[src/rtl/vx_barrier_ctrl_pkg.sv]
// ============================================================================
// Module   : vx_barrier_ctrl_pkg
// Brief    : Shared sizing, barrier entry types and helpers for the barrier controller.
// Revision : 1.0  initial release
// ============================================================================
`default_nettype none

package vx_barrier_ctrl_pkg;

    localparam int NUM_WARPS    = 4;
    localparam int NUM_BARRIERS = 4;
    localparam int NW_WIDTH     = (NUM_WARPS > 1) ? $clog2(NUM_WARPS) : 1;
    localparam int NB_WIDTH     = (NUM_BARRIERS > 1) ? $clog2(NUM_BARRIERS) : 1;

    typedef enum logic [1:0] {
        IDLE     = 2'd0,
        COLLECT  = 2'd1,
        WAIT_GLB = 2'd2
    } bar_state_e;

    typedef struct packed {
        bar_state_e            state;
        logic [NW_WIDTH-1:0]   count;
        logic [NUM_WARPS-1:0]  wmask;
        logic                  pend;
    } bar_entry_t;

    // Index of the lowest set bit; zero when the vector is empty.
    function automatic logic [NB_WIDTH-1:0] lowest_set(input logic [NUM_BARRIERS-1:0] vec);
        lowest_set = '0;
        for (int i = NUM_BARRIERS - 1; i >= 0; i--) begin
            if (vec[i]) begin
                lowest_set = NB_WIDTH'(i);
            end
        end
    endfunction

endpackage

`default_nettype wire

[src/rtl/vx_barrier_ctrl_if.sv]
// ============================================================================
// Module   : vx_barrier_ctrl_if
// Brief    : Barrier arrival, release and cluster gbar handshake bundle.
// Revision : 1.0  initial release
// ============================================================================
`default_nettype none

interface vx_barrier_ctrl_if;
    import vx_barrier_ctrl_pkg::*;

    logic                     bar_valid;
    logic [NW_WIDTH-1:0]      bar_wid;
    logic [NB_WIDTH-1:0]      bar_id;
    logic [NW_WIDTH-1:0]      bar_size_m1;
    logic                     bar_is_global;
    logic                     bar_is_noop;
    logic [NUM_WARPS-1:0]     stall_mask;
    logic                     release_valid;
    logic [NUM_WARPS-1:0]     release_mask;
    logic                     gbar_req_valid;
    logic [NB_WIDTH-1:0]      gbar_req_id;
    logic                     gbar_req_ready;
    logic                     gbar_rsp_valid;
    logic [NB_WIDTH-1:0]      gbar_rsp_id;

    modport master (
        output bar_valid, bar_wid, bar_id, bar_size_m1, bar_is_global, bar_is_noop,
        output gbar_req_ready, gbar_rsp_valid, gbar_rsp_id,
        input  stall_mask, release_valid, release_mask, gbar_req_valid, gbar_req_id
    );

    modport slave (
        input  bar_valid, bar_wid, bar_id, bar_size_m1, bar_is_global, bar_is_noop,
        input  gbar_req_ready, gbar_rsp_valid, gbar_rsp_id,
        output stall_mask, release_valid, release_mask, gbar_req_valid, gbar_req_id
    );

endinterface

`default_nettype wire

[src/rtl/vx_barrier_ctrl_gbar_arb.sv]
// ============================================================================
// Module   : vx_bar_gbar_arb
// Brief    : Lowest-id pick among pending global barriers, held as a registered request.
// Revision : 1.0  initial release
// ============================================================================
`default_nettype none

module vx_bar_gbar_arb
    import vx_barrier_ctrl_pkg::*;
(
    input  logic                    clk,
    input  logic                    reset_n,
    input  logic [NUM_BARRIERS-1:0] i_pend,
    input  logic                    i_req_ready,
    output logic                    o_req_valid,
    output logic [NB_WIDTH-1:0]     o_req_id,
    output logic                    o_req_fire
);

    logic                    r_req_valid;
    logic [NB_WIDTH-1:0]     r_req_id;
    logic                    w_fire;
    logic                    w_load;
    logic [NUM_BARRIERS-1:0] w_fired_oh;
    logic [NUM_BARRIERS-1:0] w_avail;

    assign w_fire     = r_req_valid & i_req_ready;
    assign w_load     = !r_req_valid || w_fire;
    // The granted id's pend bit clears on this same edge, so hide it from the next pick.
    assign w_fired_oh = w_fire ? (NUM_BARRIERS'(1) << r_req_id) : '0;
    assign w_avail    = i_pend & ~w_fired_oh;

    always_ff @(posedge clk or negedge reset_n) begin
        if (!reset_n) begin
            r_req_valid <= 1'b0;
            r_req_id    <= '0;
        end else if (w_load) begin
            r_req_valid <= |w_avail;
            r_req_id    <= lowest_set(w_avail);
        end
    end

    assign o_req_valid = r_req_valid;
    assign o_req_id    = r_req_id;
    assign o_req_fire  = w_fire;

endmodule

`default_nettype wire

[src/rtl/vx_barrier_ctrl.sv]
// ============================================================================
// Module   : vx_barrier_ctrl
// Brief    : Per-barrier warp collection, stall tracking and local/global release.
// Revision : 1.0  initial release
// ============================================================================
`default_nettype none

module vx_barrier_ctrl
    import vx_barrier_ctrl_pkg::*;
(
    input  logic              clk,
    input  logic              reset_n,
    vx_barrier_ctrl_if.slave  bus
);

    localparam bar_entry_t c_entry_reset = '{state: IDLE, count: '0, wmask: '0, pend: 1'b0};

    bar_entry_t              r_entry     [NUM_BARRIERS];
    bar_entry_t              w_entry_nxt [NUM_BARRIERS];
    logic                    r_release_valid;
    logic [NUM_WARPS-1:0]    r_release_mask;
    logic [NUM_WARPS-1:0]    r_stall_mask;
    logic                    w_release_valid;
    logic [NUM_WARPS-1:0]    w_release_mask;
    logic [NUM_WARPS-1:0]    w_stall_nxt;

    bar_entry_t              w_arr_cur;
    bar_entry_t              w_rsp_cur;
    logic [NUM_WARPS-1:0]    w_arr_mask;
    logic                    w_arrive;
    logic                    w_dup_err;
    logic                    w_glb_err;
    logic                    w_rsp_ok;
    logic                    w_rsp_err;

    logic [NUM_BARRIERS-1:0] w_pend;
    logic                    w_req_valid;
    logic [NB_WIDTH-1:0]     w_req_id;
    logic                    w_req_fire;

    assign w_arr_cur  = r_entry[bus.bar_id];
    assign w_rsp_cur  = r_entry[bus.gbar_rsp_id];
    assign w_arr_mask = NUM_WARPS'(1) << bus.bar_wid;
    assign w_arrive   = bus.bar_valid && !bus.bar_is_noop;
    assign w_dup_err  = w_arrive && ((w_arr_cur.wmask & w_arr_mask) != '0);
    assign w_glb_err  = w_arrive && (w_arr_cur.state == WAIT_GLB);
    assign w_rsp_ok   = bus.gbar_rsp_valid && (w_rsp_cur.state == WAIT_GLB) && !w_rsp_cur.pend;
    assign w_rsp_err  = bus.gbar_rsp_valid && !w_rsp_ok;

    generate
        for (genvar b = 0; b < NUM_BARRIERS; b++) begin : g_pend
            assign w_pend[b] = r_entry[b].pend;
        end
    endgenerate

    vx_bar_gbar_arb u_gbar_arb (
        .clk         (clk),
        .reset_n     (reset_n),
        .i_pend      (w_pend),
        .i_req_ready (bus.gbar_req_ready),
        .o_req_valid (w_req_valid),
        .o_req_id    (w_req_id),
        .o_req_fire  (w_req_fire)
    );

    always_comb begin
        w_entry_nxt     = r_entry;
        w_release_valid = 1'b0;
        w_release_mask  = '0;

        if (w_req_fire) begin
            w_entry_nxt[w_req_id].pend = 1'b0;
        end

        if (w_rsp_ok) begin
            w_release_valid                 = 1'b1;
            w_release_mask                  = w_rsp_cur.wmask;
            w_entry_nxt[bus.gbar_rsp_id]    = c_entry_reset;
        end

        // A barrier in WAIT_GLB never accepts arrivals, so this cannot collide with the response above.
        if (w_arrive && !w_dup_err && !w_glb_err) begin
            if (w_arr_cur.count >= bus.bar_size_m1) begin
                if (bus.bar_is_global) begin
                    w_entry_nxt[bus.bar_id].state = WAIT_GLB;
                    w_entry_nxt[bus.bar_id].wmask = w_arr_cur.wmask | w_arr_mask;
                    w_entry_nxt[bus.bar_id].count = '0;
                    w_entry_nxt[bus.bar_id].pend  = 1'b1;
                end else begin
                    w_release_valid          = 1'b1;
                    w_release_mask           = w_release_mask | w_arr_cur.wmask | w_arr_mask;
                    w_entry_nxt[bus.bar_id]  = c_entry_reset;
                end
            end else begin
                w_entry_nxt[bus.bar_id].state = COLLECT;
                w_entry_nxt[bus.bar_id].wmask = w_arr_cur.wmask | w_arr_mask;
                w_entry_nxt[bus.bar_id].count = w_arr_cur.count + NW_WIDTH'(1);
            end
        end
    end

    always_comb begin
        w_stall_nxt = '0;
        for (int b = 0; b < NUM_BARRIERS; b++) begin
            w_stall_nxt = w_stall_nxt | w_entry_nxt[b].wmask;
        end
    end

    always_ff @(posedge clk or negedge reset_n) begin
        if (!reset_n) begin
            for (int b = 0; b < NUM_BARRIERS; b++) begin
                r_entry[b] <= c_entry_reset;
            end
            r_release_valid <= 1'b0;
            r_release_mask  <= '0;
            r_stall_mask    <= '0;
        end else begin
            for (int b = 0; b < NUM_BARRIERS; b++) begin
                r_entry[b] <= w_entry_nxt[b];
            end
            r_release_valid <= w_release_valid;
            r_release_mask  <= w_release_mask;
            r_stall_mask    <= w_stall_nxt;
        end
    end

    assign bus.stall_mask     = r_stall_mask;
    assign bus.release_valid  = r_release_valid;
    assign bus.release_mask   = r_release_mask;
    assign bus.gbar_req_valid = w_req_valid;
    assign bus.gbar_req_id    = w_req_id;

    a_arrival_legal: assert property (@(posedge clk) disable iff (!reset_n) !(w_dup_err || w_glb_err));
    a_rsp_legal:     assert property (@(posedge clk) disable iff (!reset_n) !w_rsp_err);

endmodule

`default_nettype wire
[src/flat_wrapper.sv]
// flat-port wrapper written by rule: the top's interface ports become plain ports
module vx_barrier_ctrl_flat import vx_barrier_ctrl_pkg::*;
  (clk, reset_n, bus_bar_valid, bus_bar_wid, bus_bar_id, bus_bar_size_m1, bus_bar_is_global, bus_bar_is_noop, bus_gbar_req_ready, bus_gbar_rsp_valid, bus_gbar_rsp_id, bus_stall_mask, bus_release_valid, bus_release_mask, bus_gbar_req_valid, bus_gbar_req_id);
  vx_barrier_ctrl_if bus_i ();
  input  logic clk;
  input  logic reset_n;
  input wire logic [$bits(bus_i.bar_valid)-1:0] bus_bar_valid;
  input wire logic [$bits(bus_i.bar_wid)-1:0] bus_bar_wid;
  input wire logic [$bits(bus_i.bar_id)-1:0] bus_bar_id;
  input wire logic [$bits(bus_i.bar_size_m1)-1:0] bus_bar_size_m1;
  input wire logic [$bits(bus_i.bar_is_global)-1:0] bus_bar_is_global;
  input wire logic [$bits(bus_i.bar_is_noop)-1:0] bus_bar_is_noop;
  input wire logic [$bits(bus_i.gbar_req_ready)-1:0] bus_gbar_req_ready;
  input wire logic [$bits(bus_i.gbar_rsp_valid)-1:0] bus_gbar_rsp_valid;
  input wire logic [$bits(bus_i.gbar_rsp_id)-1:0] bus_gbar_rsp_id;
  output wire logic [$bits(bus_i.stall_mask)-1:0] bus_stall_mask;
  output wire logic [$bits(bus_i.release_valid)-1:0] bus_release_valid;
  output wire logic [$bits(bus_i.release_mask)-1:0] bus_release_mask;
  output wire logic [$bits(bus_i.gbar_req_valid)-1:0] bus_gbar_req_valid;
  output wire logic [$bits(bus_i.gbar_req_id)-1:0] bus_gbar_req_id;
  assign bus_i.bar_valid = bus_bar_valid;
  assign bus_i.bar_wid = bus_bar_wid;
  assign bus_i.bar_id = bus_bar_id;
  assign bus_i.bar_size_m1 = bus_bar_size_m1;
  assign bus_i.bar_is_global = bus_bar_is_global;
  assign bus_i.bar_is_noop = bus_bar_is_noop;
  assign bus_i.gbar_req_ready = bus_gbar_req_ready;
  assign bus_i.gbar_rsp_valid = bus_gbar_rsp_valid;
  assign bus_i.gbar_rsp_id = bus_gbar_rsp_id;
  assign bus_stall_mask = bus_i.stall_mask;
  assign bus_release_valid = bus_i.release_valid;
  assign bus_release_mask = bus_i.release_mask;
  assign bus_gbar_req_valid = bus_i.gbar_req_valid;
  assign bus_gbar_req_id = bus_i.gbar_req_id;
  vx_barrier_ctrl u_core (.clk(clk), .reset_n(reset_n), .bus(bus_i));
endmodule
[config.mk]
export PLATFORM = ihp-sg13g2
export DESIGN_NAME = vx_barrier_ctrl_flat
export DESIGN_NICKNAME = d
export VERILOG_FILES = /design/src/rtl/vx_barrier_ctrl_pkg.sv /design/src/rtl/vx_barrier_ctrl_if.sv /design/src/rtl/vx_barrier_ctrl_gbar_arb.sv /design/src/rtl/vx_barrier_ctrl.sv /design/src/flat_wrapper.sv
export SDC_FILE = /design/constraint.sdc
export NUM_CORES = 1
export LEC_CHECK = 0
export BUFFER_PORTS_ARGS = -buffer_cell sg13g2_buf_2
export CAP_MARGIN = 5
export CORE_UTILIZATION = 45
export CTS_BUF_LIST = sg13g2_buf_4 sg13g2_buf_8
export DETAILED_ROUTE_END_ITERATION = 10
export HOLD_SLACK_MARGIN = 0.12
export SETUP_SLACK_MARGIN = 0.2
export SLEW_MARGIN = 20
export SYNTH_ARGS = -nofsm -noshare
export SYNTH_HDL_FRONTEND = slang
export SYNTH_SLANG_ARGS = --single-unit
[constraint.sdc]
create_clock -name clk -period 3.1 [get_ports clk]
set_input_delay 0.31 -clock clk [delete_from_list [all_inputs] [get_ports clk]]
set_output_delay 0.31 -clock clk [all_outputs]
set_load 0.01 [all_outputs]
== After elaboration in Yosys (flattened, before gate mapping) ==
Cells that the tools add are included.
Storage, ports and cells
  register bits after elaboration: 48
  output and inout bits: 12
Cells by class
  add/sub/neg operators: 1
  $lt $le $gt $ge: 7
  equality and inequality tests: 2
  shifts and indexed selects: 2
  multiplexer cells: 46
  bitwise operators: 17
  reductions and logical operators: 18
Operators with widths (number)
  $bwmux 36: 8
  $mux 36: 5
  $demux 9 s2: 7
  $and 36x36->36: 2
  $not 36->36: 2
  $mux 9: 7
  $bmux 9 s2: 2
  $or 4x4->4: 6
  $mux 4: 5
  $logic_and 1x1->1: 10
  $ge 3x3->1 const B: 3
  $lt 3x1->1 const B: 3
  $not 2->3: 3
  $and 4x4->4: 2
  $mux 2: 4
  $shl 1x2->4 const A: 2
  $mux 7: 1
  $mux 1: 6
  $logic_not 1->1: 5
  $mux 5: 1
  $eq 2x2->1 const B: 2
  $not 4->4: 1
  $reduce_bool 4->1: 1
  $reduce_or 4->1: 1
  other kinds (4): 4

== Depth between registers and ports, before layout ==
Gate-level depths: netlist of run 1.
  word-level depth: 19
  depth in mapped cells: 10
  mapped depth without buffers: 6

== Modules after synthesis ==
A second synthesis of run 1 with hierarchy kept.
Unflattened totals
  cell total of the unflattened synthesis: 309
  area, all modules: 5215.8 um^2
Modules (own cells, without submodules)
  vx_barrier_ctrl: times used 1, cells an instance 282, area each 4836.5 um^2
  vx_bar_gbar_arb: times used 1, cells an instance 27, area each 379.2 um^2

== Worst setup path before layout of run 1 ==
OpenSTA, ideal clock, no wires.
  kind: input -> register
  start point: input port bus_bar_id[1]
  end point: register u_core.r_entry[18] (netlist name)
  data arrival time: 1.294 ns
  path slack: 1.684 ns
  stages on the path: 8
  path through: buf_16 mux4_1 nand2_1 and4_2 nand4_1 buf_2 nor2_1 mux2_1
RTL lines
  from (decl): line flat_wrapper.sv:9  | input wire logic [$bits(bus_i.bar_id)-1:0] bus_bar_id;
  to (signal, indexed assignment): line vx_barrier_ctrl.sv:112  | r_entry[b] <= c_entry_reset;
  to (signal, indexed assignment): line vx_barrier_ctrl.sv:119  | r_entry[b] <= w_entry_nxt[b];
  to (decl): line vx_barrier_ctrl.sv:18  | bar_entry_t r_entry [NUM_BARRIERS];

==> flow_metrics.tcl, run 1 <==
set metrics [dict create \
    synth_ff_type "dfrbpq_1" \
    fin_crit_ns 1.892 \
    portBuffers 26 \
    antenna_left 0 \
    rsz0062_at_grt "false" \
    yosysMostFrequentCell "dfrbpq_1" \
    hold_buffers 0 \
    grt_max_degree 9 \
    root_buffer "buf_4" \
    critPathCaptureType "flip-flop" \
    critPathArrivalTime_ns 2.00 \
    fin_nets 329 \
    vias 2144 \
    via_per_inst 6.872 \
    cts_resized 0 \
    core_area_um2 10100 \
    synth.cell_area_um2 4797 \
    globalplace.congestion 0.4752 \
    die_h_um 138.3 \
    min_from "u_core.r_entry[26]" \
    worstSetupPathType "input port to flip-flop" \
    h-tree-depth 3 \
    status "finished clean" \
    drv_fanout 0 \
    gr-total-overflow 0 \
    hold_viol 0 \
    antenna_found_initial 0 \
    io_pins 27 \
    synth_area_leaders "dfrbpq_1 (49%), mux4_1 (6.4%), o21ai_1 (6.2%), mux2_1 (4.5%), nand3_1 (4.2%)" \
    relSlewSlack_pct 77.86 \
    drtIter0Drc 178 \
    required_ns 3.20 \
    grt_pass1_vias 2274 \
    period_share_pct 61.04 \
    grt_pass1_wl_um 14570 \
    slew_violations 0 \
    wirelength_um 8941 \
    numCtsBuffers 9 \
    netlist_top_cells_count "dfrbpq_1 (48), o21ai_1 (33), nand2_1 (24), nand3_1 (22), nor2b_1 (19)" \
    syn_nets 287 \
    die_w_um 138.3 \
    avgRoutedWirePerCell_um 28.66 \
    min_path_type "flip-flop to flip-flop" \
    fin_ws_ns 1.208 \
    ir_worst_vdd_v 0.002421 \
    synth.top_cell.area_share_pct 49.02 \
    grt_usage_pct 6.780 \
    power.density_nw_per_um2 394.4 \
    row_count 26 \
    clock_skew_ns 0.006515 \
    fmax_mhz 528.5 \
    avgSynthCellArea_um2 17.64 \
    start_kind "input port" \
    place_hpwl_um 6865 \
    drive_gt1_share_pct 11.86 \
    clock_sinks 48 \
    syn_inst 272 \
    clk_path_buf_depth 2 \
    setup_viol 0 \
    yosys.area.top_type "dfrbpq_1" \
    reg2reg_from "u_core.r_entry[20]" \
    synth-seq-cells 48 \
    leakagePower_nw 334.0 \
    path_max_fanout 8 \
    startpoint "bus_bar_id[1]" \
    ys_warn_count 1 \
    dpl.cell_count 303 \
    clk_latency_ns 0.24 \
    tns_ns 0 \
    place_ws_ns 0.9866 \
    firstDrtPassIters 4 \
    initial_core_util_pct 47.52 \
    cts_tree "built" \
    post-cts-setup-buffer-count 0 \
    total_power_mw 2.018 \
    drv_cap 0 \
    n_fill_cell 583 \
    diodes 0 \
    yosysUniqueCellTypes 29 \
    taps 0 \
    dieArea_um2 19110 \
    seq_area_frac_synth_pct 49.02 \
    worst_slew_pin_slew_ns 0.5552 \
    route.detailed.drc 0 \
    clk_pin_slew_ns 0.05 \
    post-route-util_pct 50.68 \
    area_growth_pct 6.657 \
    layoutNonFillerInstCount 312 \
]
==> kinds of logic (layout without fill, tap and decap cells) <==
kind of cell           Yosys count  in the layout  share of synthesized area (%)
AND/OR/NAND/NOR                127            127                          23.87
buffers and inverters           21             61                          4.614
multiplexers                    20             20                          10.89
flip-flops                      48             48                          49.02
XOR/XNOR                         1              1                         0.3026
AO/OA/AOI/OAI                   55             55                          11.30
==> layout make-up <==
class | instances | area [um^2] | area share [%]
clock buffers | 9 | 130.6 | 2.553
inverters | 8 | 43.55 | 0.8511
multi-input cells | 203 | 2224 | 43.48
flip-flops and latches | 48 | 2351 | 45.96
repair buffers | 44 | 366.5 | 7.163
==> flip-flops by register name, indices dropped and copies added (netlist names) <==
register,flops
u_core.bus.release_mask,4
u_core.bus.release_valid,1
u_core.u_gbar_arb.o_req_valid,1
u_core.bus.stall_mask,4
u_core.u_gbar_arb.o_req_id,2
u_core.r_entry,36
==> layer usage <==
metal,GRT usage [%],vias up,routed length [um]
Metal3,10.99,34,4232
Metal2,16.85,1013,4527
Metal4,0,3,149
Metal5,0,-,31
Metal1,-,1094,-
==> cells in the final DEF (no fill, tap or decap), drive strengths merged <==
cell,synthesis,layout
o21ai,33,33
nand3b,3,3
nor3,2,2
and3,2,2
buf,13,53
xor2,1,1
a21o,7,7
nor4,1,1
nand2b,12,12
a221oi,1,1
inv,8,8
nand4,9,9
nand3,22,22
nand2,24,24
a21oi,7,7
or3,4,4
mux2,12,12
and2,11,11
nor2b,19,19
a22oi,7,7
mux4,8,8
and4,1,1
nor2,14,14
or2,3,3
dfrbpq,48,48
==> where the power goes <==
part	switching [mW]	internal [mW]	total, mW
combinational	0.258	0.258	0.516
clock	0.126	0.107	0.233
sequential	0.103	1.17	1.27
total	0.487	1.53	2.02
==> final timing paths <==
path                                               to  cells past startpoint  slack [ns]
max                                u_core.r_entry[33]                      9        1.21
min in group asynchronous          u_core.r_entry[24]                      1        0.31
min reg2reg                        u_core.r_entry[26]                      2        0.30
min                                u_core.r_entry[26]                      2        0.30
max in group asynchronous  u_core.bus.release_mask[3]                      4        2.00
max reg2reg                        u_core.r_entry[33]                      7        1.46
==> critical path: stages <==
cell	delay (ns)
buf_2	0.08
buf_1	0.21
mux4_1	0.29
nand2_1	0.04
and4_2	0.22
nand4_1	0.40
buf_1	0.22
buf_1	0.12
o21ai_1	0.11
==> through the flow <==
step / instance area [um^2] / hold WS (ns)
after global routing: 5117 / 0.2880
final: 5117 / 0.2956
after floorplan: 4797 / 0.2664
after CTS: 5117 / 0.2954
after global placement: 4986 / 0.2827
after detailed placement: 4986 / 0.2815
(Power assumes the default switching activity.)
==> run 2: changes to the inputs <==
--- a/config.mk
+++ b/config.mk
@@ -5,6 +5,7 @@
 export SDC_FILE = /design/constraint.sdc
 export NUM_CORES = 1
 export LEC_CHECK = 0
+export ABC_AREA = 1
 export BUFFER_PORTS_ARGS = -buffer_cell sg13g2_buf_2
 export CAP_MARGIN = 5
 export CORE_UTILIZATION = 45
==> constraint.sdc (replaced) <==
create_clock -name clk -period 1.9 [get_ports clk]
set_input_delay 0.19 -clock clk [delete_from_list [all_inputs] [get_ports clk]]
set_output_delay 0.19 -clock clk [all_outputs]
set_load 0.01 [all_outputs]
==> run 2 against run 1 <==
Sequential share of layout area shrank 1.7 points. First-iteration DRC count down 19%. Global-route usage rose by 0.20 points. Flip-flop and latch count unchanged. Via count is 12% higher. Clock power grew 68%. Cell count grew 25%. Design area increased by 3.9%. Clock skew is 0.0032 ns lower. Largest cell class unchanged.
==> flow_metrics.tcl, run 2 <==
set metrics [dict create \
    status "finished clean" \
    mostFrequentLayoutCell "nand2_1" \
    grt_pass1_wl_um 15180 \
    firstDrtPassIters 4 \
    diodes 0 \
    die_w_um 139.8 \
    grt_usage_pct 6.983 \
    post-route-util_pct 49.99 \
    via_per_inst 6.115 \
    top_register "u_core.r_entry" \
    worst_slew_pin_slew_ns 0.3248 \
    dieArea_um2 19540 \
    period_share_pct 78.72 \
    power.density_nw_per_um2 644.3 \
    dpl.cell_count 381 \
    wirelength_um 9536 \
    grtUsagemetal2_pct 16.48 \
    initial_core_util_pct 46.48 \
    seq_area_frac_synth_pct 47.60 \
    drive_gt1_share_pct 20.72 \
    leakagePower_nw 355.8 \
    relSlewSlack_pct 87.05 \
    synth_area_leaders "dfrbpq_1 (48%), nand2_1 (12%), o21ai_1 (5.3%), nand3_1 (5.0%), nor2_1 (4.1%)" \
    path_max_fanout 8 \
    area_growth_pct 7.565 \
    synth_ff_type "dfrbpq_1" \
    die_h_um 139.8 \
    ys_warn_count 1 \
    wl_metal2_um 4788 \
    root_buffer "buf_4" \
    layoutNonFillerInstCount 391 \
    synth.cell_area_um2 4941 \
    avgSynthCellArea_um2 14.40 \
    critPathArrivalTime_ns 1.59 \
    rsz0062_at_grt "false" \
    taps 0 \
    syn_inst 343 \
    fin_nets 408 \
    core_area_um2 10630 \
    drv_cap 0 \
    clk_path_buf_depth 2 \
    clk_latency_ns 0.23 \
    busiest_layer "Metal2" \
    place_hpwl_um 7570 \
    tns_ns 0 \
    worstHoldPathCells 3 \
    metal4_length_um 188 \
    reg2regPathDepth 10 \
    place_ws_ns 0.1903 \
    numCtsBuffers 9 \
    hold_viol 0 \
    cts_tree "built" \
    critPathCaptureType "flip-flop" \
    cp_common_cell "nand2_1" \
    antenna_left 0 \
    setup_viol 0 \
    synth-seq-cells 48 \
    drtIter0Drc 144 \
    r2r_end "u_core.r_entry[15]" \
    gr-total-overflow 0 \
    ir_worst_vdd_v 0.008463 \
    min_path_type "input port to flip-flop" \
    worstSetupPathType "input port to flip-flop" \
    grt_max_degree 9 \
    layout_common_cells "nand2_1 (81), dfrbpq_1 (48), inv_1 (35)" \
    required_ns 2.00 \
    antenna_found_initial 0 \
    largest_register_ffs 36 \
    dr_wl_metal3_um 4552 \
    clk_pin_slew_ns 0.05 \
    route.detailed.drc 0 \
    reg2reg_from "u_core.r_entry[5]" \
    min_from "bus_bar_is_global" \
    drv_fanout 0 \
    use_metal4_pct 0.1908 \
    r2r_setup_slack_ns 0.50 \
    clock_skew_ns 0.003346 \
    whs_endpoint "u_core.r_entry[9]" \
    synth.top_cell.area_share_pct 47.60 \
    yosysUniqueCellTypes 27 \
    grt_pass1_vias 2441 \
    fin_crit_ns 1.496 \
    start_kind "input port" \
    crit_buf_inv 3 \
    crit_chain "buf_2 > nor2_2 > buf_1 > nand2_1 > o21ai_1 > nor2_1 > nand2_1 > nand2_2 > nand2b_2 > buf_1 > nor2_1 > nand2_1 > o21ai_1" \
    cpPeakStageDelay_ns 0.19 \
    h-tree-depth 3 \
    use_metal3_pct 11.80 \
    syn_nets 358 \
    vias 2391 \
    netlist_top_cells_count "nand2_1 (81), dfrbpq_1 (48), inv_1 (35), o21ai_1 (29), nor2_1 (28)" \
    portBuffers 26 \
    avgRoutedWirePerCell_um 24.39 \
    fmax_mhz 668.6 \
    cpLargestDelayFamily "simple AND/OR/NAND/NOR gates" \
    fin_ws_ns 0.4043 \
    slew_violations 0 \
    io_pins 27 \
    clock_sinks 48 \
    globalplace.congestion 0.4764 \
    yosysMostFrequentCell "nand2_1" \
    yosys.area.top_type "dfrbpq_1" \
    total_power_mw 3.424 \
    slowest_stage "nor2_1" \
    row_count 27 \
]
[run 2: cell types whose count changed in the layout (fill, tap and decap cells not counted), sizes merged, moves of 7 or more]
cell    change
nand2b      -9
mux4        -8
mux2       -12
nor2b      -10
nor2       +25
nand2      +75
inv        +33
and2        -7
[run 2: logic make-up after synthesis]
| kind of cell | count (synthesis) | synth area share, % |
|---|---|---|
| simple gates | 190 | 32.69 |
| compound gates | 56 | 11.27 |
| flops | 48 | 47.60 |
| buf+inv | 48 | 8.153 |
| xor+xnor | 1 | 0.2938 |
[run 2: routing by layer]
layer / up-vias / part of all wire, %
Metal1: 1241 / -
Metal2: 1100 / 50
Metal3: 48 / 48
Metal4: 2 / 2.0
Metal5: - / 0.052
[run 2: worst max path at each step]
stage | to | slack [ns] | cells after the start | startpoint
after CTS | u_core.r_entry[15] | 0.43 | 13 | bus_bar_id[0]
after global routing | u_core.r_entry[15] | 0.26 | 13 | bus_bar_id[0]
after floorplan | u_core.bus.release_mask[0] | 0.71 | 10 | bus_bar_id[1]
final | u_core.r_entry[15] | 0.40 | 13 | bus_bar_id[0]
after global placement | u_core.r_entry[14] | 0.22 | 13 | bus_bar_id[0]
after detailed placement | u_core.r_entry[15] | 0.19 | 13 | bus_bar_id[0]
[run 2: what timing repair did]
action	4_1_cts	5_1_grt
setup buffers	0	0
hold buffers	1	0
gates resized for setup	0	0
endpoints found under the hold margin	1	0
[run 2: final cells by class]
type	instances	area [um^2]
Fill cell	636	5316
Sequential cell	48	2351
Multi-Input combinational cell	247	2186
Timing Repair Buffer	46	393.7
Inverter	41	252.2
Clock buffer	9	130.6
[run 2: where the power goes]
group	switching (mW)	total [mW]	internal, mW
Sequential	0.193	2.15	1.96
Clock	0.216	0.391	0.174
Combinational	0.516	0.882	0.366
[run 2: metrics by stage]
step,cell area (um^2),hold WS [ns]
after CTS,5314,0.1665
after global placement,5167,0.2898
after global routing,5314,0.1690
after floorplan,4941,0.2766
after detailed placement,5167,0.3000
final,5314,0.1861
[run 2: tightest hold or removal path, stage by stage]
cell     delay [ns]
buf_2          0.09
nand2_1        0.06
o21ai_1        0.04
==> run 3: changes to the inputs <==
==> constraint.sdc (replaced) <==
create_clock -name clk -period 1.45 [get_ports clk]
set_input_delay 0.145 -clock clk [delete_from_list [all_inputs] [get_ports clk]]
set_output_delay 0.145 -clock clk [all_outputs]
set_load 0.01 [all_outputs]
==> run 3 against run 2 <==
Core utilization rose by 4.5 points. Hold slack worse by 0.027 ns. Sequential power increased by 33%. Critical endpoint is now u_core.r_entry[8]. Combinational power rose by 55%. Non-clock buffer count rose by 38.
==> flow_metrics.tcl, run 3 (synthesized netlist as in run 2, its figures left out) <==
set metrics [dict create \
    status "finished clean" \
    clk_path_buf_depth 2 \
    fin_crit_ns 1.238 \
    numCtsBuffers 9 \
    worstSetupPathType "flip-flop to flip-flop" \
    root_buffer "buf_4" \
    layout_common_cells "nand2_1 (70), buf_1 (46), inv_1 (33)" \
    grt_pass1_wl_um 15860 \
    fin_nets 446 \
    firstDrtPassIters 4 \
    rsz0062_at_grt "true" \
    dpl_cell_area_um2 5352 \
    cpPeakStageDelay_ns 0.20 \
    dieArea_um2 19540 \
    clk_latency_ns 0.24 \
    post-route-util_pct 54.48 \
    critPathArrivalTime_ns 1.33 \
    switchingPower_mw 1.285 \
    total_power_mw 4.725 \
    grt_max_degree 9 \
    core_area_um2 10630 \
    clk_pin_slew_ns 0.05 \
    diodes 0 \
    worst_slew_pin_slew_ns 0.2398 \
    avgRoutedWirePerCell_um 23.62 \
    p_seq_share_pct 60.4 \
    hold_viol 0 \
    min_path_type "input port to asynchronous set/reset pin" \
    cp_common_cell "nor2_2" \
    grt_pass1_vias 2538 \
    critPathCaptureType "flip-flop" \
    row_count 27 \
    largest_register_ffs 36 \
    die_w_um 139.8 \
    leakagePower_nw 326.2 \
    place_hpwl_um 7901 \
    period_share_pct 85.41 \
    grt_usage_pct 7.277 \
    taps 0 \
    dr_wl_metal3_um 4562 \
    start_kind "flip-flop" \
    layoutNonFillerInstCount 429 \
    mostFrequentLayoutCell "nand2_1" \
    path_max_fanout 5 \
    slew_violations 0 \
    fin_ws_ns 0.2115 \
    route.detailed.drc 0 \
    globalplace.congestion 0.4577 \
    io_pins 27 \
    reg2regPathDepth 10 \
    dpl.cell_count 396 \
    p_comb_share_pct 28.9 \
    intPower_mw 3.439 \
    drive_gt1_share_pct 30.07 \
    ir_worst_vdd_v 0.007767 \
    tns_ns 0 \
    drv_fanout 0 \
    setup_viol 0 \
    die_h_um 139.8 \
    portBuffers 26 \
    clkPwrFrac_pct 10.7 \
    antenna_left 0 \
    clock_skew_ns 0.01323 \
    wl_metal2_um 5114 \
    swShare_pct 27.20 \
    required_ns 1.54 \
    top_register "u_core.r_entry" \
    fmax_mhz 807.4 \
    area_growth_pct 17.22 \
    drv_cap 0 \
    initial_core_util_pct 46.48 \
    routed.top_layer "Metal5" \
    slowest_stage "dfrbpq_2" \
    vias 2512 \
    place_ws_ns -0.02311 \
    worst_hold_slack_ns 0.1587 \
    crit_chain "nand3_1 > nand2_1 > nor2_2 > nor2_2 > nor2_2 > nand4_1 > buf_2 > nor2b_2 > nand2_2 > o21ai_1" \
    drtIter0Drc 137 \
    cts_tree "built" \
    relSlewSlack_pct 90.44 \
    gr-total-overflow 0 \
    antenna_found_initial 0 \
    wirelength_um 10130 \
    fin_area_um2 5792 \
    power.density_nw_per_um2 815.8 \
    metal4_length_um 414 \
    via_per_inst 5.855 \
    h-tree-depth 3 \
    clock_sinks 48 \
]
run 3: what timing repair did:
action | CTS | global route
setup buffers | 3 | 20
hold endpoints to repair | 0 | 4
pin swaps | 3 | 9
gates resized for setup | 5 | 36
gates cloned | 0 | 0
hold buffers | 0 | 1
endpoints found under the setup margin | 12 | 37
run 3: worst max-delay path, delay by kind of cell (launching register included):
kind / cells / cell delay, ns
AOI/OAI and AO/OA: 1 / 0.04
buffers and inverters: 1 / 0.15
DFF: 1 / 0.20
and+or+nand+nor: 8 / 0.73
run 3: area by class of cell:
cell class                 count  area, um^2
sequential                    48        2380
clock buffer                   9       130.6
inverter                      41       255.8
fill                         645        4839
timing repair buffer          84       756.6
multi-input combinational    247        2268
run 3: layer usage:
layer | vias up | track usage, %
Metal4 | 4 | 0.1431
Metal2 | 1112 | 17.91
Metal3 | 76 | 11.79
Metal5 | - | 0
Metal1 | 1320 | -
run 3: power groups by stage:
stage / Combinational (mW) / Clock [mW] / Sequential [mW]
4_1_cts: 1.20 / 0.525 / 2.83
3_3_place_gp: 1.17 / 0 / 2.85
3_5_place_dp: 1.18 / 0 / 2.86
6_report: 1.37 / 0.505 / 2.85
5_1_grt: 1.53 / 0.574 / 2.89
2_1_floorplan: 0.697 / 0 / 2.59
run 3: final timing paths:
path	start	end	slack, ns
max	u_core.r_entry[11]	u_core.r_entry[8]	0.21
min	reset_n	u_core.r_entry[3]	0.16
max reg2reg	u_core.r_entry[11]	u_core.r_entry[8]	0.21
min reg2reg	u_core.r_entry[7]	u_core.r_entry[7]	0.31
max in group asynchronous	reset_n	u_core.r_entry[18]	0.83
min in group clk	bus_gbar_req_ready	u_core.u_gbar_arb.o_req_id[0]	0.18
